Note: the PDK is modified. The flow below ran on IHP SG13G2 with a modified .lib file, in which the cells' delays, pin capacitances and power were randomly rescaled. The results are therefore not those of the original IHP SG13G2. The other PDK files (.lef, .gds, wire RC) are unchanged.

===== config.mk =====
export PLATFORM = ihp-sg13g2
export DESIGN_NAME = conf_systolic
export DESIGN_NICKNAME = d
export VERILOG_FILES = /design/src/rtl/conf_systolic.sv
export SDC_FILE = /design/constraint.sdc
export NUM_CORES = 2
export LEC_CHECK = 0
export ABC_AREA = 0
export BUFFER_PORTS_ARGS = -buffer_cell sg13g2_buf_4
export CORE_MARGIN = 25
export CORE_UTILIZATION = 25
export CTS_CLUSTER_SIZE = 6
export DETAILED_ROUTE_END_ITERATION = 8
export GPL_ROUTABILITY_DRIVEN = 0
export HOLD_SLACK_MARGIN = 0.08
export LIB_FILES = /design/modified/sg13g2_stdcell_typ_1p20V_25C.lib
export PLACE_DENSITY_LB_ADDON = 0.3
export SYNTH_ARGS = -nofsm -noshare
export SYNTH_HDL_FRONTEND = slang
export SYNTH_SLANG_ARGS = --single-unit

===== constraint.sdc =====
create_clock -name clk -period 5.2 [get_ports clk]
set_clock_uncertainty 0.05 [all_clocks]
set_input_delay 0.78 -clock clk [delete_from_list [all_inputs] [get_ports clk]]
set_output_delay 0.78 -clock clk [all_outputs]
set_load 0.05 [all_outputs]

===== src/rtl/conf_systolic.sv =====
// Dual-lane unsigned multiply-accumulate cell with per-lane row accumulators
// and same-row overlap detection for the downstream partial-product merger.
module conf_systolic (
  input  logic        clk,
  input  logic        reset,
  input  logic [31:0] val1,
  input  logic [31:0] val2,
  input  logic [11:0] rowIdx1,
  input  logic [11:0] rowIdx2,
  input  logic        tag1,
  input  logic        tag2,
  input  logic [31:0] vec,
  output logic        overlap,
  output logic [31:0] acc1,
  output logic [31:0] acc2,
  output logic [31:0] merge
);

  logic [31:0] w_p1;
  logic [31:0] w_p2;
  logic        w_act1;
  logic        w_act2;
  logic        w_ovl;
  logic [31:0] w_acc1_nxt;
  logic [31:0] w_acc2_nxt;

  logic        r_overlap;
  logic [31:0] r_acc1;
  logic [31:0] r_acc2;
  logic [31:0] r_merge;

  // Products are truncated to the low 32 bits by the 32-bit result width.
  assign w_p1   = val1 * vec;
  assign w_p2   = val2 * vec;
  assign w_act1 = |val1;
  assign w_act2 = |val2;
  assign w_ovl  = w_act1 && w_act2 && (rowIdx1 == rowIdx2);

  always_comb begin
    w_acc1_nxt = r_acc1;
    w_acc2_nxt = r_acc2;
    if (w_act1) w_acc1_nxt = tag1 ? w_p1 : r_acc1 + w_p1;
    if (w_act2) w_acc2_nxt = tag2 ? w_p2 : r_acc2 + w_p2;
  end

  always_ff @(posedge clk or posedge reset) begin
    if (reset) begin
      r_overlap <= 1'b0;
      r_acc1    <= '0;
      r_acc2    <= '0;
      r_merge   <= '0;
    end else begin
      r_overlap <= w_ovl;
      r_acc1    <= w_acc1_nxt;
      r_acc2    <= w_acc2_nxt;
      r_merge   <= w_ovl ? w_p1 + w_p2 : '0;
    end
  end

  assign overlap = r_overlap;
  assign acc1    = r_acc1;
  assign acc2    = r_acc2;
  assign merge   = r_merge;

endmodule


===== ihp-sg13g2_excerpts/config.mk =====
# From ihp-sg13g2/config.mk (excerpt)
# A value set with ?= is a default, which the design's own settings replace.
export DONT_USE_CELLS += \
sg13g2_lgcp_1 \
sg13g2_sighold \
sg13g2_slgcp_1 \
sg13g2_dfrbp_2
export IO_PLACER_V ?= Metal2
export IO_PLACER_H ?= Metal3
export MIN_ROUTING_LAYER    ?= Metal2
export MAX_ROUTING_LAYER    ?= Metal5

===== ihp-sg13g2_excerpts/tech.lef =====
# From ihp-sg13g2/lef/sg13g2_tech.lef (excerpt)
LAYER Metal2
  TYPE ROUTING ;
  DIRECTION VERTICAL ;
  PITCH 0.48 ;
  WIDTH 0.20 ;
END Metal2
LAYER Metal3
  TYPE ROUTING ;
  DIRECTION HORIZONTAL ;
  PITCH 0.42 ;
  WIDTH 0.20 ;
END Metal3
LAYER Metal4
  TYPE ROUTING ;
  DIRECTION VERTICAL ;
  PITCH 0.48 ;
  WIDTH 0.20 ;
END Metal4
LAYER Metal5
  TYPE ROUTING ;
  DIRECTION HORIZONTAL ;
  PITCH 0.42 ;
  WIDTH 0.20 ;
END Metal5
# From ihp-sg13g2/lef/sg13g2_stdcell.lef (excerpt)
SITE CoreSite
  CLASS CORE ;
  SIZE 0.48 BY 3.78 ;
END CoreSite

===== ihp-sg13g2_excerpts/setRC.tcl =====
# From ihp-sg13g2/setRC.tcl (excerpt)
# Resistance in kohm and capacitance in pF, per um of wire. Final timing uses extracted values instead.
set_layer_rc -layer Metal2 -resistance 2.53519E-03 -capacitance 1.69121E-04
set_layer_rc -layer Metal3 -resistance 1.54329E-03 -capacitance 1.82832E-04
set_layer_rc -layer Metal4 -resistance 6.31424E-04 -capacitance 1.66454E-04
set_layer_rc -layer Metal5 -resistance 6.84051E-04 -capacitance 8.57431E-05
set_wire_rc -signal -resistance 2.07259E-03 -capacitance 1.73072E-04
set_wire_rc -clock -resistance 2.48603E-03 -capacitance 1.44812E-04

===== ihp-sg13g2_excerpts/modified/cells.lib =====
/* modified .lib: these are not the original PDK's values */
/* An excerpt, not the whole library; the values are the modified ones that the flow read. It holds,
   for a selection of cell families, the type with the most instances after synthesis. It also
   covers part of the worst setup path after synthesis. Delay tables are given for some arcs of that
   path, cut to the rows and columns near its slews and loads. Further tables are examples, with
   their first few index points only. Everything else is left out. */
/* /design/modified/sg13g2_stdcell_typ_1p20V_25C.lib (modified) */
library (sg13g2_stdcell_typ_1p20V_25C) {
  delay_model : table_lookup;
  capacitive_load_unit (1,pf);
  leakage_power_unit : "1pW";
  time_unit : "1ns";
  voltage_unit : "1V";
  nom_voltage : 1.2;
  power_lut_template (POWER_7x7ds1) {
    variable_1 : input_transition_time;
    variable_2 : total_output_net_capacitance;
  }
  lu_table_template (TIMING_DELAY_7x7ds1) {
    variable_1 : input_net_transition;
    variable_2 : total_output_net_capacitance;
  }
  cell (sg13g2_a21oi_1) {
    area : 9.072;
    cell_leakage_power : 196.9;
    pin (Y) {
      direction : "output";
      function : "!((A1*A2)+B1)";
      max_capacitance : 0.3;
    }
    pin (A1) {
      direction : "input";
      capacitance : 0.00385782;
      rise_capacitance : 0.00382198;
      fall_capacitance : 0.00389366;
    }
    pin (A2) {
      direction : "input";
      capacitance : 0.00390335;
      rise_capacitance : 0.00396265;
      fall_capacitance : 0.00384404;
    }
    pin (B1) {
      direction : "input";
      capacitance : 0.00368421;
      rise_capacitance : 0.00377446;
      fall_capacitance : 0.00359397;
    }
  }
  cell (sg13g2_a21oi_2) {
    area : 14.5152;
    pin (Y) {
      direction : "output";
      function : "!((A1*A2)+B1)";
      max_capacitance : 0.6;
      timing () {
        related_pin : "A2";
        timing_sense : negative_unate;
        timing_type : combinational;
        cell_fall (TIMING_DELAY_7x7ds1) {
          index_1 ("0.0186, 0.0966, 0.174");
          index_2 ("0.001, 0.0468");
          values ( \
            "0.0219916, 0.0744795", \
            "0.0370983, 0.0946685", \
            "0.0467838, 0.112093" \
          );
        }
      }
    }
    pin (A1) {
      direction : "input";
      capacitance : 0.00744069;
      rise_capacitance : 0.00737038;
      fall_capacitance : 0.00751099;
    }
    pin (A2) {
      direction : "input";
      capacitance : 0.00778276;
      rise_capacitance : 0.00789934;
      fall_capacitance : 0.00766618;
    }
    pin (B1) {
      direction : "input";
      capacitance : 0.00721934;
      rise_capacitance : 0.00740051;
      fall_capacitance : 0.00703816;
    }
  }
  cell (sg13g2_and2_1) {
    area : 9.072;
    cell_leakage_power : 187.15;
    pin (X) {
      direction : "output";
      function : "(A*B)";
      max_capacitance : 0.3;
      timing () {
        related_pin : "A";
        timing_sense : positive_unate;
        timing_type : combinational;
        cell_rise (TIMING_DELAY_7x7ds1) {
          index_1 ("0.0186, 0.0966, 0.174");
          index_2 ("0.001, 0.0234");
          values ( \
            "0.0450823, 0.0918558", \
            "0.0669713, 0.114407", \
            "0.0813355, 0.129333" \
          );
        }
      }
    }
    pin (A) {
      direction : "input";
      capacitance : 0.00221203;
      rise_capacitance : 0.0022136;
      fall_capacitance : 0.00221044;
    }
    pin (B) {
      direction : "input";
      capacitance : 0.00220642;
      rise_capacitance : 0.00225286;
      fall_capacitance : 0.00215998;
    }
  }
  cell (sg13g2_buf_1) {
    area : 7.2576;
    cell_leakage_power : 100.388;
    pin (X) {
      direction : "output";
      function : "A";
      max_capacitance : 0.3;
    }
    pin (A) {
      direction : "input";
      capacitance : 0.00239919;
      rise_capacitance : 0.00243029;
      fall_capacitance : 0.00236809;
    }
  }
  cell (sg13g2_buf_8) {
    area : 23.5872;
    pin (X) {
      direction : "output";
      function : "A";
      max_capacitance : 2.4;
      timing () {
        related_pin : "A";
        timing_sense : positive_unate;
        timing_type : combinational;
        cell_rise (TIMING_DELAY_7x7ds1) {
          index_1 ("0.0186, 0.0966, 0.174");
          index_2 ("0.001, 0.1872");
          values ( \
            "0.0413441, 0.0952461", \
            "0.0693221, 0.124094", \
            "0.0875242, 0.143749" \
          );
        }
      }
    }
    pin (A) {
      direction : "input";
      capacitance : 0.00907973;
      rise_capacitance : 0.00923138;
      fall_capacitance : 0.00892808;
    }
  }
  cell (sg13g2_dfrbpq_1) {
    area : 48.9888;
    cell_leakage_power : 806.615;
    pin (Q) {
      direction : "output";
      function : "IQ";
      max_capacitance : 0.3;
      timing () {
        related_pin : "CLK";
        timing_sense : non_unate;
        timing_type : rising_edge;
        cell_rise (TIMING_DELAY_7x7ds1) {
          index_1 ("0.0186, 0.0966");
          index_2 ("0.001, 0.0234, 0.039");
          values ( \
            "0.110982, 0.157305, 0.188059", \
            "0.137657, 0.184388, 0.215225" \
          );
        }
      }
    }
    pin (CLK) {
      direction : "input";
      capacitance : 0.00310204;
      rise_capacitance : 0.00332567;
      fall_capacitance : 0.00284114;
    }
    pin (D) {
      direction : "input";
      capacitance : 0.00158997;
      rise_capacitance : 0.00157867;
      fall_capacitance : 0.00160129;
    }
    pin (RESET_B) {
      direction : "input";
      capacitance : 0.00569706;
      rise_capacitance : 0.00570818;
      fall_capacitance : 0.00568779;
    }
    ff (IQ,IQN) {
      clear : "RESET_B'";
      clocked_on : "CLK";
      next_state : "D";
    }
  }
  cell (sg13g2_inv_1) {
    area : 5.4432;
    cell_leakage_power : 110.886;
    pin (Y) {
      direction : "output";
      function : "!(A)";
      max_capacitance : 0.3;
      timing () {
        related_pin : "A";
        timing_sense : negative_unate;
        timing_type : combinational;
        cell_rise (TIMING_DELAY_7x7ds1) {
          index_1 ("0.0186, 0.0966, 0.174");
          index_2 ("0.001, 0.0234, 0.039");
          values ( \
            "0.0150122, 0.0619747, 0.09354", \
            "0.0290784, 0.0929867, 0.12581", \
            "0.0361053, 0.117552, 0.154203" \
          );
        }
      }
    }
    pin (A) {
      direction : "input";
      capacitance : 0.0025807;
      rise_capacitance : 0.00262728;
      fall_capacitance : 0.00253414;
    }
  }
  cell (sg13g2_mux2_1) {
    area : 18.144;
    cell_leakage_power : 317.777;
    pin (X) {
      direction : "output";
      function : "(!S*A0)+(S*A1)";
      max_capacitance : 0.3;
      timing () {
        related_pin : "A0";
        timing_sense : positive_unate;
        timing_type : combinational;
        cell_rise (TIMING_DELAY_7x7ds1) {
          index_1 ("0.0186, 0.0966, 0.174");
          index_2 ("0.001, 0.0234, 0.039");
          values ( \
            "0.0606548, 0.114873, 0.148953", \
            "0.08792, 0.142394, 0.176548", \
            "0.106474, 0.161633, 0.195897" \
          );
        }
      }
    }
    pin (A0) {
      direction : "input";
      capacitance : 0.00269713;
      rise_capacitance : 0.00273832;
      fall_capacitance : 0.00265594;
    }
    pin (A1) {
      direction : "input";
      capacitance : 0.00279807;
      rise_capacitance : 0.00283909;
      fall_capacitance : 0.00275705;
    }
    pin (S) {
      direction : "input";
      capacitance : 0.0048988;
      rise_capacitance : 0.00494369;
      fall_capacitance : 0.00485391;
    }
  }
  cell (sg13g2_nand2_1) {
    area : 7.2576;
    cell_leakage_power : 127.556;
    pin (Y) {
      direction : "output";
      function : "!(A*B)";
      max_capacitance : 0.3;
      timing () {
        related_pin : "B";
        timing_sense : negative_unate;
        timing_type : combinational;
        cell_fall (TIMING_DELAY_7x7ds1) {
          index_1 ("0.0186, 0.0966, 0.174");
          index_2 ("0.001, 0.0234");
          values ( \
            "0.0350609, 0.128175", \
            "0.0596944, 0.16506", \
            "0.0739712, 0.196359" \
          );
        }
      }
      internal_power () {
        related_pin : "B";
        rise_power (POWER_7x7ds1) {
          index_1 ("0.0186, 0.0966, 0.174");
          index_2 ("0.001, 0.0234");
          values ( \
            "0.00161125, 0.00173311", \
            "0.00148524, 0.00162067", \
            "0.00158133, 0.00156973" \
          );
        }
      }
    }
    pin (A) {
      direction : "input";
      capacitance : 0.00352083;
      rise_capacitance : 0.00357172;
      fall_capacitance : 0.00346995;
    }
    pin (B) {
      direction : "input";
      capacitance : 0.00363331;
      rise_capacitance : 0.00377716;
      fall_capacitance : 0.00348944;
    }
  }
  cell (sg13g2_nor2_1) {
    area : 7.2576;
    cell_leakage_power : 106.971;
    pin (Y) {
      direction : "output";
      function : "!(A+B)";
      max_capacitance : 0.3;
    }
    pin (A) {
      direction : "input";
      capacitance : 0.00398329;
      rise_capacitance : 0.00394596;
      fall_capacitance : 0.00402063;
    }
    pin (B) {
      direction : "input";
      capacitance : 0.00382397;
      rise_capacitance : 0.00392053;
      fall_capacitance : 0.0037274;
    }
  }
  cell (sg13g2_nor3_1) {
    area : 9.072;
    pin (Y) {
      direction : "output";
      function : "!(A+B+C)";
      max_capacitance : 0.3;
      timing () {
        related_pin : "A";
        timing_sense : negative_unate;
        timing_type : combinational;
        cell_rise (TIMING_DELAY_7x7ds1) {
          index_1 ("0.0186, 0.0966, 0.174");
          index_2 ("0.001, 0.0234, 0.039");
          values ( \
            "0.04606, 0.165361, 0.247285", \
            "0.061404, 0.18179, 0.263971", \
            "0.0707226, 0.19481, 0.277119" \
          );
        }
      }
    }
    pin (A) {
      direction : "input";
      capacitance : 0.00394438;
      rise_capacitance : 0.00389087;
      fall_capacitance : 0.00399788;
    }
    pin (B) {
      direction : "input";
      capacitance : 0.00395916;
      rise_capacitance : 0.00394657;
      fall_capacitance : 0.00397176;
    }
    pin (C) {
      direction : "input";
      capacitance : 0.00379738;
      rise_capacitance : 0.0038988;
      fall_capacitance : 0.00369596;
    }
  }
  cell (sg13g2_o21ai_1) {
    area : 9.072;
    cell_leakage_power : 173.497;
    pin (Y) {
      direction : "output";
      function : "!((A1+A2)*B1)";
      max_capacitance : 0.3;
      timing () {
        related_pin : "A1";
        timing_sense : negative_unate;
        timing_type : combinational;
        cell_rise (TIMING_DELAY_7x7ds1) {
          index_1 ("0.0186, 0.0966");
          index_2 ("0.001, 0.0234");
          values ( \
            "0.0367628, 0.122995", \
            "0.0524416, 0.140818" \
          );
        }
      }
      internal_power () {
        related_pin : "B1";
        rise_power (POWER_7x7ds1) {
          index_1 ("0.0186, 0.0966, 0.174");
          index_2 ("0.001, 0.0234, 0.039");
          values ( \
            "0.00201958, 0.00263202, 0.00262293", \
            "0.00183669, 0.00235055, 0.00239703", \
            "0.00201351, 0.00217805, 0.00234066" \
          );
        }
      }
    }
    pin (A1) {
      direction : "input";
      capacitance : 0.00407958;
      rise_capacitance : 0.00419166;
      fall_capacitance : 0.00396749;
    }
    pin (A2) {
      direction : "input";
      capacitance : 0.00404213;
      rise_capacitance : 0.00426832;
      fall_capacitance : 0.00381593;
    }
    pin (B1) {
      direction : "input";
      capacitance : 0.00388365;
      rise_capacitance : 0.00399254;
      fall_capacitance : 0.00377476;
    }
  }
  cell (sg13g2_or2_1) {
    area : 9.072;
    cell_leakage_power : 149.363;
    pin (X) {
      direction : "output";
      function : "(A+B)";
      max_capacitance : 0.3;
    }
    pin (A) {
      direction : "input";
      capacitance : 0.00227125;
      rise_capacitance : 0.00226256;
      fall_capacitance : 0.00227993;
    }
    pin (B) {
      direction : "input";
      capacitance : 0.00211335;
      rise_capacitance : 0.00216104;
      fall_capacitance : 0.00206565;
    }
  }
  cell (sg13g2_or2_2) {
    area : 10.8864;
    pin (X) {
      direction : "output";
      function : "(A+B)";
      max_capacitance : 0.6;
      timing () {
        related_pin : "A";
        timing_sense : positive_unate;
        timing_type : combinational;
        cell_rise (TIMING_DELAY_7x7ds1) {
          index_1 ("0.0186, 0.0966");
          index_2 ("0.001, 0.0468");
          values ( \
            "0.0366176, 0.0760029", \
            "0.0594671, 0.099275" \
          );
        }
      }
    }
    pin (A) {
      direction : "input";
      capacitance : 0.0022596;
      rise_capacitance : 0.00224882;
      fall_capacitance : 0.00227039;
    }
    pin (B) {
      direction : "input";
      capacitance : 0.00210094;
      rise_capacitance : 0.00214915;
      fall_capacitance : 0.00205272;
    }
  }
  cell (sg13g2_xnor2_1) {
    area : 14.5152;
    cell_leakage_power : 175.29;
    pin (Y) {
      direction : "output";
      function : "!(A^B)";
      max_capacitance : 0.3;
      timing () {
        related_pin : "A";
        timing_sense : non_unate;
        timing_type : combinational;
        cell_rise (TIMING_DELAY_7x7ds1) {
          index_1 ("0.0186, 0.0966, 0.174");
          index_2 ("0.001, 0.0234");
          values ( \
            "0.0505884, 0.173366", \
            "0.0762022, 0.203282", \
            "0.0921139, 0.229121" \
          );
        }
      }
      internal_power () {
        related_pin : "B";
        rise_power (POWER_7x7ds1) {
          index_1 ("0.0186, 0.0966, 0.174");
          index_2 ("0.001, 0.0234");
          values ( \
            "0.00564781, 0.00562434", \
            "0.0054084, 0.00552034", \
            "0.00541237, 0.00553023" \
          );
        }
      }
    }
    pin (A) {
      direction : "input";
      capacitance : 0.00562179;
      rise_capacitance : 0.00565498;
      fall_capacitance : 0.0055886;
    }
    pin (B) {
      direction : "input";
      capacitance : 0.00508831;
      rise_capacitance : 0.00510961;
      fall_capacitance : 0.00506701;
    }
  }
}

Results with the modified .lib:
-- The excerpt's cells in the synthesized netlist
- instances and area (cell ; count ; total area (µm²)):
    nand2_1 ; 1630 ; 11829.9
    xnor2_1 ; 1548 ; 22469.5
    o21ai_1 ; 775 ; 7030.8
    nor2_1 ; 727 ; 5276.3
    a21oi_1 ; 545 ; 4944.2
    buf_1 ; 490 ; 3556.2
    and2_1 ; 310 ; 2812.3
    or2_1 ; 274 ; 2485.7
    inv_1 ; 250 ; 1360.8
    mux2_1 ; 107 ; 1941.4
    dfrbpq_1 ; 97 ; 4751.9
    nor3_1 ; 91 ; 825.6
    buf_8 ; 57 ; 1344.5
    a21oi_2 ; 9 ; 130.6
    or2_2 ; 2 ; 21.8
    other types (28) ; 1688 ; 20588.0
    all cells ; 8600 ; 91369.6

-- Cell delays on the worst setup path before layout
OpenSTA, ideal clock, no wires.
- kind: input port to flip-flop
- input arrival: 0.7800 ns
- arc by arc (cell ; pins ; transitions ; input slew (ns) ; load capacitance (pF) ; cell delay (ns)):
    buf_4 ; A -> X ; rise -> rise ; 0.0000 ; 0.0157 ; 0.0540
    buf_4 ; A -> X ; rise -> rise ; 0.0240 ; 0.0434 ; 0.0802
    buf_8 ; A -> X ; rise -> rise ; 0.0440 ; 0.0440 ; 0.0630
    nand2_1 ; B -> Y ; rise -> fall ; 0.0268 ; 0.0090 ; 0.0715
    xnor2_1 ; B -> Y ; fall -> fall ; 0.0628 ; 0.0051 ; 0.0994
    xnor2_1 ; B -> Y ; fall -> rise ; 0.0502 ; 0.0130 ; 0.1223
    xnor2_1 ; B -> Y ; rise -> rise ; 0.1309 ; 0.0051 ; 0.1138
    xnor2_1 ; B -> Y ; rise -> rise ; 0.0832 ; 0.0041 ; 0.0969
    buf_4 ; A -> X ; rise -> rise ; 0.0694 ; 0.0276 ; 0.0888
    xnor2_1 ; A -> Y ; rise -> rise ; 0.0341 ; 0.0124 ; 0.1186
    xor2_1 ; A -> X ; rise -> rise ; 0.1288 ; 0.0092 ; 0.1561
    xnor2_1 ; A -> Y ; rise -> rise ; 0.1028 ; 0.0103 ; 0.1305
    [... 20 more ...] ; -- ; -- ; -- ; -- ; --
    o21ai_1 ; A1 -> Y ; fall -> rise ; 0.0363 ; 0.0112 ; 0.0798
    nand3_1 ; B -> Y ; rise -> fall ; 0.0802 ; 0.0038 ; 0.0914
    o21ai_1 ; B1 -> Y ; fall -> rise ; 0.0623 ; 0.0136 ; 0.0491
    a21oi_2 ; A2 -> Y ; rise -> fall ; 0.0925 ; 0.0130 ; 0.0514
    o21ai_1 ; A1 -> Y ; fall -> rise ; 0.0342 ; 0.0074 ; 0.0646
    a21oi_1 ; A1 -> Y ; rise -> fall ; 0.0602 ; 0.0120 ; 0.0566
    nor3_1 ; A -> Y ; fall -> rise ; 0.0501 ; 0.0080 ; 0.0899
    a21oi_1 ; B1 -> Y ; rise -> fall ; 0.0836 ; 0.0038 ; 0.0267
    o21ai_1 ; A2 -> Y ; fall -> rise ; 0.0256 ; 0.0116 ; 0.0747
    or2_2 ; A -> X ; rise -> rise ; 0.0820 ; 0.0074 ; 0.0608
    nand3_1 ; B -> Y ; rise -> fall ; 0.0175 ; 0.0038 ; 0.0701
    a21oi_1 ; A2 -> Y ; fall -> rise ; 0.0610 ; 0.0016 ; 0.0398
- arrival time: 4.6163 ns
- required time: 5.0658 ns
- path slack: 0.4494 ns

Results with the modified .lib:
==> flow_summary.yaml <==
setup_path:
  cp_slowest_cell: "xor2_1"
  cpLargestDelayFamily: "simple AND/OR/NAND/NOR gates"
  critPathRequiredTime_ns: 5.24
  worst_ep_arrival_time_ns: 5.02
  cp-end-kind: "register"
  ff2ff_setup_slack_ns: 1.48
  crit_type: "in2reg"
  rr_startpoint: "acc2[1]$_DFFE_PP0P_"
  crit_fanout: 8
  worst_r2r_path_depth: 41
  cp_common_cell: "o21ai_1"
  crit_buf_inv: 8
  rr_endpoint: "acc2[30]$_DFFE_PP0P_"
  start_kind: "input pin"
  slowest_delay_ns: 0.19
  path_depth: 46
finish:
  final_area_um2: 95400
  seq_area_um2: 4750
  multi_input_area_um2: 77200
  insertedDiodeCount: 0
  drive_gt1_share_pct: 5.46
  nFillCells: 25900
  nets: 9170
  area_delta_synth_final_pct: 4.43
  fin_util_pct: 26.3
floorplanning:
  die_x_um: 655
  die_y_um: 655
  start_util_pct: 25.2
  dieArea_um2: 428000
  num_io_pins: 221
  rows: 159
  nWellTaps: 0
  core_area_um2: 363000
synth:
  syn_area_um2: 91400
  synth_top_area_cell: "xnor2_1"
  synth_area_per_cell_um2: 10.6
  ys.flop_type: "dfrbpq_1"
  syn_nets: 8724
  synth_comb_area_leader: "simple AND/OR/NAND/NOR gates"
  synth-compound-area-share_pct: 18.5
  synth_top_area_share_pct: 24.6
  synth_cells: 8600
  ys_types: 43
  synth.area.top_cells: "xnor2_1, nand2_1, o21ai_1"
  synthSimpleGateAreaFrac_pct: 32.7
  synth_warnings: 1
  yosys.area_share.xor_xnor_pct: 31.1
  ys_ff_latch: 97
  seq_area_frac_synth_pct: 5.20
  synth_mux_area_share_pct: 2.17
grt:
  antenna_found_initial: 2
  grt_pass1_vias: 51900
  grt-ovfl-total: 0
  grt_pass1_wl_um: 361000
  grt_use_total_pct: 7.03
  grt_max_degree: 17
clocking:
  numClockSinks: 97
  htreeDepth: 4
  tritoncts: "done"
  clk_latency_ns: 0.17
  cts_hold_buf: 0
  root_buffer: "buf_16"
  clk_transition_reported_paths_ns: 0.02
  cts_made_buffers: 17
  clockBufferDepth: 2
outcome:
  violations: "max-fanout violations"
  status: "complete, but fails checks"
place:
  place_area_um2: 92600
  io_buffers: 220
  place_ws_ns: -0.179
  hpwl_um: 215000
route:
  drt_wl_total_um: 245000
  drt-initial-drc-count: 3154
  drc: 0
  wl_per_cell_um: 27.0
  drt-vias-per-instance: 6.04
  drtPass1Iterations: 5
  num_vias: 54800
  ant_nets: 0
sta:
  hold_viol_final: 0
  drv_fanout: 1
  fin_ws_ns: 0.222
  slew_headroom_pct: 76.6
  finalCritPeriodShare_pct: 95.7
  slew_violations: 0
  period_needed_ns: 4.98
  setup_viol: 0
  fmax_ghz: 0.201
  tightestPinTransition_ns: 0.587
worst_hold_path:
  min_to: "acc1[4]$_DFFE_PP0P_"
  hold_depth: 1
  min_path_type: "reg2reg"
  hold_start: "acc1[4]$_DFFE_PP0P_"
job:
  drv_cap: 0
worst reg2reg max path: cells and delay by family, from the launching register on:
family	cells	stage delay [ns]
compound gates	23	1.80
buf+inv	4	0.34
flops	1	0.15
mux	1	0.14
simple gates	13	1.19
through the flow:
step,hold WS [ns],instances,setup TNS [ns]
floorplan,0.228,8600,0
global placement,0.159,8791,-0.597
detailed placement,0.159,8791,-0.572
CTS,0.165,8823,0
global route,0.183,9059,-0.0834
finish,0.166,9059,0
cell usage in the layout, fill, tap and decap left out, types with 3 or more instances in the layout:
cell type  synthesis  final
o21ai_1          775    775
mux2_2             2      3
nand2_1         1630   1623
nor2_1           727    726
nand2_2            1      8
nor4_2             1      3
buf_8             57     20
nor2_2             3      4
buf_1            490    787
buf_4             99    238
nand2b_1         151    150
nand3b_1          16     16
buf_2            120    177
or3_1             31     31
or4_1              9      9
a21oi_2            9      9
or2_1            274    274
nor4_1            47     45
nand3_1          122    122
a221oi_1          83     83
nor2b_1          117    117
a21oi_1          545    545
buf_16            13     17
xnor2_1         1548   1548
xor2_1           407    407
and2_1           310    309
dfrbpq_1          97     97
and4_1            12     12
inv_1            250    250
nand4_1          100    100
nor3_1            91     90
and3_1            41     41
a22oi_1          144    144
inv_2              4      4
a21o_1           157    157
mux2_1           107    106
metal layers:
layer	routed length (um)	vias to the layer above	global-route usage, %	part of all wire, %
Metal2	123000	24700	16.4	50
Metal5	12	-	0	0.0049
Metal1	-	28700	-	-
Metal3	113000	1338	12.0	46
Metal4	8880	9	0.100	3.6
cell families (layout without fill, tap and decap cells):
| logic type | Yosys count | in the layout |
|---|---|---|
| AOI/OAI and AO/OA | 1715 | 1715 |
| xor gates and xnor gates | 1955 | 1955 |
| muxes | 109 | 109 |
| DFF | 97 | 97 |
| buffers and inverters | 1036 | 1495 |
| and+or+nand+nor | 3688 | 3688 |
synthesized netlist by cell type (all sizes together), types with 9 or more instances:
library cell,n
xor2,407
a22oi,144
a21o,159
and4,12
nand3b,16
and2,310
mux2,109
buf,779
dfrbpq,97
nand3,122
or4,9
nand2,1631
nor3,92
o21ai,775
inv,256
nor2b,117
nand4,100
a21oi,554
nand2b,152
and3,42
or2,276
nor2,730
a221oi,83
nor4,48
xnor2,1548
or3,31
timing repair:
| item | CTS | global route |
|---|---|---|
| resized for setup | 0 | 29 |
| setup endpoints to repair | 0 | 16 |
| setup buffers | 0 | 236 |
layout make-up:
type	instances	area share, %
multi-input combinational	7467	81.0
inverter	256	1.48
sequential	97	4.98
clock buffer	32	0.951
timing repair buffer	1207	11.6
registers in the layout, indices dropped and copies added, names as in the netlist:
register / cells
acc1: 32
acc2: 32
merge: 32
overlap: 1
worst max path at each step:
stage / startpoint / endpoint / slack, ns
floorplan: vec[10] / merge[31]$_DFF_PP0_ / 0.45
global placement: vec[3] / acc2[31]$_DFFE_PP0P_ / -0.22
detailed placement: vec[3] / acc2[31]$_DFFE_PP0P_ / -0.18
CTS: vec[3] / acc2[31]$_DFFE_PP0P_ / 0.1
global route: vec[4] / acc2[31]$_DFFE_PP0P_ / -0.04
finish: vec[4] / acc2[31]$_DFFE_PP0P_ / 0.22
Power is not shown: default switching activity piles up to over one toggle a cycle in this logic, so the estimate is an artifact.
